==> src/rtl/data_mem_responder.sv <==
// Multi-cycle data memory responder for the core load/store port.
// Request/response valid/ready handshakes around a configurable wait, RISC-V byte/half/word access.
module data_mem_responder #(
  parameter int ADDR_W  = 8,
  parameter int LATENCY = 2
) (
  input  logic              clk,
  input  logic              rst,
  input  logic              req_valid,
  output logic              req_ready,
  input  logic              req_write,
  input  logic [2:0]        req_funct3,
  input  logic [ADDR_W-1:0] req_addr,
  input  logic [31:0]       req_wdata,
  output logic              rsp_valid,
  input  logic              rsp_ready,
  output logic [31:0]       rsp_rdata,
  output logic              rsp_err
);

  localparam int DEPTH = 1 << (ADDR_W - 2);
  localparam int CNT_W = $clog2(LATENCY + 2);

  typedef enum logic [1:0] {IDLE, WAIT, RESP} state_t;

  state_t            state, state_n;
  logic [CNT_W-1:0]  cnt, cnt_n;
  logic              accept, go_resp;

  logic              lat_write;
  logic [2:0]        lat_funct3;
  logic [ADDR_W-1:0] lat_addr;
  logic [31:0]       lat_wdata;

  logic              a_write;
  logic [2:0]        a_funct3;
  logic [ADDR_W-1:0] a_addr;
  logic [31:0]       a_wdata;

  logic [31:0]       mem [DEPTH];
  logic [ADDR_W-3:0] idx;
  logic [31:0]       word, load_val, st_data;
  logic [7:0]        byte_v;
  logic [15:0]       half_v;
  logic [3:0]        st_be;
  logic              misaligned, illegal, err;

  assign req_ready = (state == IDLE);
  assign rsp_valid = (state == RESP);
  assign accept    = req_valid && req_ready;

  always_comb begin
    state_n = state;
    cnt_n   = cnt;
    go_resp = 1'b0;
    case (state)
      IDLE: if (accept) begin
        if (LATENCY == 0) begin
          state_n = RESP;
          go_resp = 1'b1;
        end else begin
          state_n = WAIT;
          cnt_n   = CNT_W'(LATENCY);
        end
      end
      WAIT: begin
        cnt_n = cnt - 1'b1;
        if (cnt == CNT_W'(1)) begin
          state_n = RESP;
          go_resp = 1'b1;
        end
      end
      RESP:    if (rsp_ready) state_n = IDLE;
      default: state_n = IDLE;
    endcase
  end

  // With zero latency the access happens on the accept edge, so it must see the live request.
  always_comb begin
    if (state == IDLE) begin
      a_write  = req_write;
      a_funct3 = req_funct3;
      a_addr   = req_addr;
      a_wdata  = req_wdata;
    end else begin
      a_write  = lat_write;
      a_funct3 = lat_funct3;
      a_addr   = lat_addr;
      a_wdata  = lat_wdata;
    end
  end

  always_comb begin
    idx    = a_addr[ADDR_W-1:2];
    word   = mem[idx];
    byte_v = word[{a_addr[1:0], 3'b000} +: 8];
    half_v = a_addr[1] ? word[31:16] : word[15:0];

    case (a_funct3[1:0])
      2'b01:   misaligned = a_addr[0];
      2'b10:   misaligned = |a_addr[1:0];
      default: misaligned = 1'b0;
    endcase
    if (a_write) illegal = !(a_funct3 inside {3'b000, 3'b001, 3'b010});
    else         illegal = a_funct3 inside {3'b011, 3'b110, 3'b111};
    err = misaligned || illegal;

    case (a_funct3)
      3'b000:  load_val = {{24{byte_v[7]}}, byte_v};
      3'b001:  load_val = {{16{half_v[15]}}, half_v};
      3'b100:  load_val = {24'h0, byte_v};
      3'b101:  load_val = {16'h0, half_v};
      default: load_val = word;
    endcase

    case (a_funct3[1:0])
      2'b00: begin
        st_data = {4{a_wdata[7:0]}};
        st_be   = 4'b0001 << a_addr[1:0];
      end
      2'b01: begin
        st_data = {2{a_wdata[15:0]}};
        st_be   = a_addr[1] ? 4'b1100 : 4'b0011;
      end
      default: begin
        st_data = a_wdata;
        st_be   = '1;
      end
    endcase
  end

  always_ff @(posedge clk) begin
    if (go_resp && a_write && !err) begin
      for (int unsigned i = 0; i < 4; i++) begin
        if (st_be[i]) mem[idx][8*i +: 8] <= st_data[8*i +: 8];
      end
    end
  end

  always_ff @(posedge clk or negedge rst) begin
    if (!rst) begin
      state      <= IDLE;
      cnt        <= '0;
      rsp_rdata  <= '0;
      rsp_err    <= 1'b0;
      lat_write  <= 1'b0;
      lat_funct3 <= '0;
      lat_addr   <= '0;
      lat_wdata  <= '0;
    end else begin
      state <= state_n;
      cnt   <= cnt_n;
      if (accept) begin
        lat_write  <= req_write;
        lat_funct3 <= req_funct3;
        lat_addr   <= req_addr;
        lat_wdata  <= req_wdata;
      end
      if (go_resp) begin
        rsp_err   <= err;
        rsp_rdata <= (a_write || err) ? '0 : load_val;
      end
    end
  end

endmodule

==> config.mk <==
export PLATFORM = asap7
export DESIGN_NAME = data_mem_responder
export DESIGN_NICKNAME = d
export VERILOG_FILES = /design/src/rtl/data_mem_responder.sv
export SDC_FILE = /design/constraint.sdc
export NUM_CORES = 2
export LEC_CHECK = 0
export BUFFER_PORTS_ARGS = -buffer_cell BUFx2_ASAP7_75t_R
export CAP_MARGIN = 40
export CORE_UTILIZATION = 52
export CORNER = WC
export CTS_CLUSTER_SIZE = 14
export DETAILED_ROUTE_END_ITERATION = 10
export PLACE_DENSITY = 0.75
export SYNTH_ARGS = -nofsm -noshare
export SYNTH_HDL_FRONTEND = slang
export SYNTH_SLANG_ARGS = --single-unit
==> constraint.sdc <==
# times in ps, capacitances in fF
create_clock -name clk -period 903 [get_ports clk]
set_clock_uncertainty 20 [all_clocks]
set_input_delay 0 -clock clk [delete_from_list [all_inputs] [get_ports clk]]
set_output_delay 0 -clock clk [all_outputs]
set_load 3 [all_outputs]
# After elaboration in Yosys (flattened, before gate mapping)
# Memories as Yosys holds them, arrays and structs flattened.
# Cells that the tools add are included.
# totals
ram_bits	2048
word_cells	75
reg_bits	81
in_bits	48
output_inout_bits	35
mem_count	1
# op_classes
mux	32
eq_ne	15
shift	2
reduce_logical	16
n_addsub	1
# memory_table
name	depth	width	read_ports	rd_ports_with_merged_regs	wr	line_no	rtl
mem	64	32	1	0	1	40	logic [31:0] mem [DEPTH];
# ops
op	n
case mux 32 bit (4 select lines)	1
two-way mux 32 bit	2
case mux 32 bit (2 select lines)	1
variable part select 32 x 6 -> 8 bit	1
two-way mux 1 bit	16
two-way mux 16 bit	1
== test 3 bit (second input constant)	4
two-way mux 2 bit	4
two-way mux 8 bit	1
case mux 4 bit (2 select lines)	1
== test 2 x 1 -> 1 bit (second input constant)	3
== test 3 x 2 -> 1 bit (second input constant)	2
case mux 2 bit (3 select lines)	1
nonzero test 3 bit	2
== test 2 bit (second input constant)	2
logical NOT 2 bit	2
two-way mux 4 bit	1
!= test 2 x 1 -> 1 bit (second input constant)	2
case mux 2 bit (2 select lines)	1
<< shifter 1 x 2 -> 4 bit (first input constant)	1
== test 3 x 1 -> 1 bit (second input constant)	1
logical AND 1 bit	3
logical NOT 3 bit	1
two-way mux 3 bit	1
other kinds (9)	11

# Depth between registers and ports, before layout
# depth
word_depth	11
mapped_depth	18
depth_no_buf	11

# Least setup slack after synthesis
# Ideal clock, no wire load.
# synth_timing
path_type	register to register
start	register state[0]
end	memory mem[29][5]
arrival_time_ps	772.7
setup_time_ps	28.3
setup_slack_ps	81.9
path_stages_with_launch	17
cell_sequence	DFFASRHQNx1 > BUFx6f > NAND2x2 > INVx2 > OR3x1 > AO21x1 > BUFx2 > BUFx2 > BUFx2 > BUFx2 > BUFx2 > BUFx2 > OR3x1 > BUFx2 > BUFx3 > NAND2x1 > OA21x2
# synth_between
elab_chain_cells	11
# synth_rtl
item	line_no	rtl
start: declaration	26	state_t state, state_n;
start signal: assignment	151	state <= state_n;
logical NOT 2 bit	80	if (state == IDLE) begin
two-way mux 3 bit	80	
== test 3 x 1 -> 1 bit (tied with other cells)	104	if (a_write) illegal = !(a_funct3 inside {3'b000, 3'b001, 3'b010});
nonzero test 3 bit	104	
logical NOT 1 bit	104	
two-way mux 1 bit	104	
logical OR 1 bit	106	err = misaligned || illegal;
logical NOT 1 bit	133	if (go_resp && a_write && !err) begin
logical AND 1 bit	133	
two-way mux 1 bit	133	
two-way mux 1 bit (not written as such)	135	if (st_be[i]) mem[idx][8*i +: 8] <= st_data[8*i +: 8];
end: declaration	40	
# Several ways; a longest one is shown, not always the timed one.

# Final worst setup path
# layout_timing
start	register state[0]
end	register rsp_rdata[24]
# layout_between
elab_chain_cells	9
# layout_rtl
item	line_no	rtl
branches (longest 9 deep; another with memory read (64 x 32 bit))	--	
end signal: assignment	161	rsp_rdata <= (a_write || err) ? '0 : load_val;
end: declaration	17	output logic [31:0] rsp_rdata,
# Parallel ways; which one is timed is not known.
# A chain may end at the register's enable or synchronous reset.

==> results_dict.tcl <==
set metrics [dict create \
    status "finished, violations left" \
    violations "setup timing" \
    synth_area_sq_mm 0.00139 \
    yosysSeqAreaShare_pct 45.2 \
    slowest_stage "DFFASRHQNx1" \
    n_antenna_cell 0 \
    routabilityCongestion 0.624 \
    ir_drop_uv 3430 \
    fillerInstances 11742 \
    critical_path_buf_inv_count 3 \
    final-hold-violation-count 0 \
    hpwl_um 24900 \
    nets 10083 \
    io_pins 83 \
    tns_ps -14.9 \
    sw_frac_of_total_pct 38.5 \
    yosysTopAreaCell "DFFHQNx1" \
    async_flop_share_pct 3.80 \
    worst_slew_pin_slew_ps 319 \
    finalCritPeriodShare_pct 101 \
    path_cells "BUFx3, AOI211x1, OR2x2, NAND2x1, BUFx6f, BUFx2, OAI22x1, OR4x1, AO32x1, OR4x1, AND2x2, OR4x1, OA211x2" \
    rsz0062_at_grt "yes" \
    drt_first_pass_iters 5 \
    ys_warn_count 1 \
    cp.required_ps 1038 \
    period_needed_ps 911 \
    synth_top_area_share_pct 43.0 \
    dieHeight_um 53.7 \
    start_kind "register" \
    port_buffers 82 \
    r2r-start "state[0]" \
    wl_per_cell_um 3.61 \
    htree_levels 4 \
    cts_tree "done" \
    internal_power_mw 6.14 \
    finalCoreUtilization_pct 55.9 \
    drv_slew 0 \
    pwr-share-seq_pct 28.0 \
    start_util_pct 52.1 \
    vias_per_cell 9.27 \
    vias 98537 \
    p_per_area_mw_per_mm2 6730 \
    p_sw_mw 3.85 \
    clkLatencyLatePin_ps 177 \
    area_growth_syn_to_layout_pct 7.25 \
    critPathMaxStageDelay_ps 114 \
    stdcell_count 10630 \
    clk_path_buf_depth 4 \
    setup_ws_ps -8.21 \
    max-slew-margin-rel_pct 0.404 \
    yosys_most_used_dff "DFFHQNx1" \
    path_common_cell "OR4x1" \
    syn_inst 9930 \
    timing.fmax_ghz 1.10 \
    hp-class "in2reg" \
    startpoint "state[0]" \
    pwr-share-comb_pct 48.4 \
    cts.reportedPaths.clkPinSlew_ps 20 \
    cp_max_fo 16 \
    grt_pass1_vias 86157 \
    cts_buffers 178 \
    critPathTopFamily "simple AND/OR/NAND/NOR gates" \
    pre_cts_slack_ps -10.7 \
    ys_ff_latch 2129 \
    leakage_nw 20300 \
    total_power_mw 10.0 \
    clkSinkCount 2129 \
    critPathArrivalTime_ps 1047 \
    netlist_top_cells_area "DFFHQNx1 43%, AO21x1 8.6%, NOR2x1 7.8%, OAI22x1 5.1%, BUFx2 4.9%" \
    track_usage_pct 15.3 \
    drt_iter0_drc 2427 \
    rows 191 \
    layout-drive-gt1-share_pct 28.5 \
    drc 0 \
    post-place-cells 10051 \
    syn_area_per_cell_sq_um 0.140 \
    setup-violations-final 4 \
    ant_nets 0 \
    design.die.area_sq_mm 0.00288 \
    critical_path_class "reg2reg" \
    max_cap_viol_count 0 \
    grt_max_degree 75 \
    grt_pass1_wl_um 54600 \
    root_buffer "BUFx16f" \
    drt-total-wl_um 38300 \
    die_x_um 53.7 \
    end_kind "register" \
    grt-ovfl-total 0 \
    core_sq_mm 0.00266 \
    yosysUniqueCellTypes 44 \
    clockPowerShare_pct 23.6 \
    min-delay-start "req_addr[6]" \
]
==> state kept, by name, summed over array words and instances (netlist names) <==
| register | count |
|---|---|
| state | 2 |
| lat_wdata | 32 |
| lat_addr | 8 |
| cnt | 2 |
| lat_write | 1 |
| rsp_err | 1 |
| mem | 2048 |
| lat_funct3 | 3 |
| rsp_rdata | 32 |
==> cells by family after synthesis <==
| logic type | synth area share (%) |
|---|---|
| other | 0.00315 |
| and+or+nand+nor | 19.3 |
| buffers and inverters | 6.78 |
| DFF | 45.2 |
| AOI/OAI and AO/OA | 28.7 |
==> layout by cell type, fill, tap and decap left out, types with 17 or more instances in the layout <==
cell / netlist / final
TIEHIx1: 1 / 81
OA211x2: 54 / 54
OA22x2: 447 / 447
AO21x1: 1365 / 1345
BUFx6f: 17 / 122
OR2x2: 38 / 37
NOR2x1: 1241 / 1240
AO221x1: 20 / 18
AO21x2: 0 / 20
OA21x2: 553 / 553
BUFx24: 0 / 163
BUFx16f: 0 / 17
OR3x1: 192 / 190
OA33x2: 40 / 40
OAI22x1: 483 / 483
OA222x2: 17 / 17
DFFASRHQNx1: 81 / 81
NAND2x1: 577 / 577
AND2x2: 444 / 444
AND3x1: 221 / 220
BUFx2: 926 / 654
AO32x1: 35 / 35
AOI21x1: 437 / 437
BUFx5: 0 / 56
DFFHQNx1: 2048 / 2048
OR4x1: 145 / 144
AND4x1: 133 / 131
BUFx3: 218 / 171
INVx1: 93 / 93
==> worst reg2reg max path: stages, from the launching register on <==
cell and delay (ps):
DFFASRHQNx1 114, BUFx3 63, AOI211x1 49, OR2x2 61, NAND2x1 35, BUFx6f 53
BUFx2 81, OAI22x1 38, OR4x1 69, AO32x1 60, OR4x1 89, AND2x2 49
OR4x1 57, OA211x2 55
==> worst paths after layout <==
check                                      to  slack, ps  cells after the start
worst max-delay path            rsp_rdata[24]         -8                     13
min in group asynchronous        lat_wdata[4]         49                     10
worst max register to register  rsp_rdata[24]         -8                     13
worst min register to register    mem[28][31]         57                      1
max in group asynchronous         lat_addr[5]        719                     10
worst min-delay path              lat_addr[6]         30                      8
==> repair_timing <==
item,CTS,global route
hold buffers,357,0
setup endpoints to repair,114,977
gates cloned,1,2
pin swaps,1,7
setup buffers,3,16
hold endpoints to repair,1082,0
==> area by class of cell <==
cell class              count  area [sq um]  share of cell area (%)
multi-input cells        6541           667                    44.8
flip-flops and latches   2129           628                    42.2
repair buffers           1010          89.4                    6.00
clock buffers             193          77.7                    5.22
well taps                 575          16.8                    1.13
inverters                  94          4.14                   0.278
tie cells                  81          3.54                   0.238
clock inverters             7          2.32                   0.156
==> synthesized netlist by cell type (2+ instances only) <==
library cell,number
OA21x2,553
NAND3x1,5
OR3x1,192
OR4x1,145
NAND2x2,3
OA222x2,17
NAND2x1,577
AOI221x1,6
INVx1,93
BUFx2,926
DFFHQNx1,2048
NOR2x2,2
NOR2x1,1241
AO22x1,13
DFFASRHQNx1,81
OA31x2,9
AO33x2,4
OA22x2,447
BUFx3,218
AOI211x1,7
AO31x2,8
OR2x2,38
AO221x1,20
AND3x1,221
AND4x1,133
AOI22x1,16
OAI22x1,483
AND2x2,444
OA33x2,40
OAI21x1,14
NOR3x1,2
BUFx4f,5
AO32x1,35
AOI21x1,437
AO222x2,5
OA211x2,54
BUFx6f,17
AO21x1,1365
==> per-stage QoR <==
step | hold WS, ps | area [sq um]
final | 30.2 | 1490
after global routing | 20.2 | 1490
after CTS | 1.14 | 1490
after detailed placement | 19.5 | 1380
after global placement | 19.4 | 1380
after floorplan | -48.2 | 1390
==> metal layers <==
layer	routed length, um	vias to the layer above	global-route usage [%]
M6	56	16	0.162
M3	18400	8660	31.0
M5	1830	46	4.47
M4	5840	1178	5.11
M7	60	-	0.183
M1	-	34556	-
M2	12200	54081	34.0
==> power by group through the flow <==
| stage | logic [mW] | registers [mW] | clock network, mW |
|---|---|---|---|
| 6_report | 4.85 | 2.81 | 2.36 |
| 4_1_cts | 4.70 | 2.80 | 2.35 |
| 2_1_floorplan | 3.58 | 2.84 | 0 |
| 3_3_place_gp | 4.60 | 2.86 | 0 |
| 3_5_place_dp | 4.62 | 2.86 | 0 |
| 5_1_grt | 4.94 | 2.81 | 2.42 |
No activity file was read; power rests on OpenSTA's default activity.
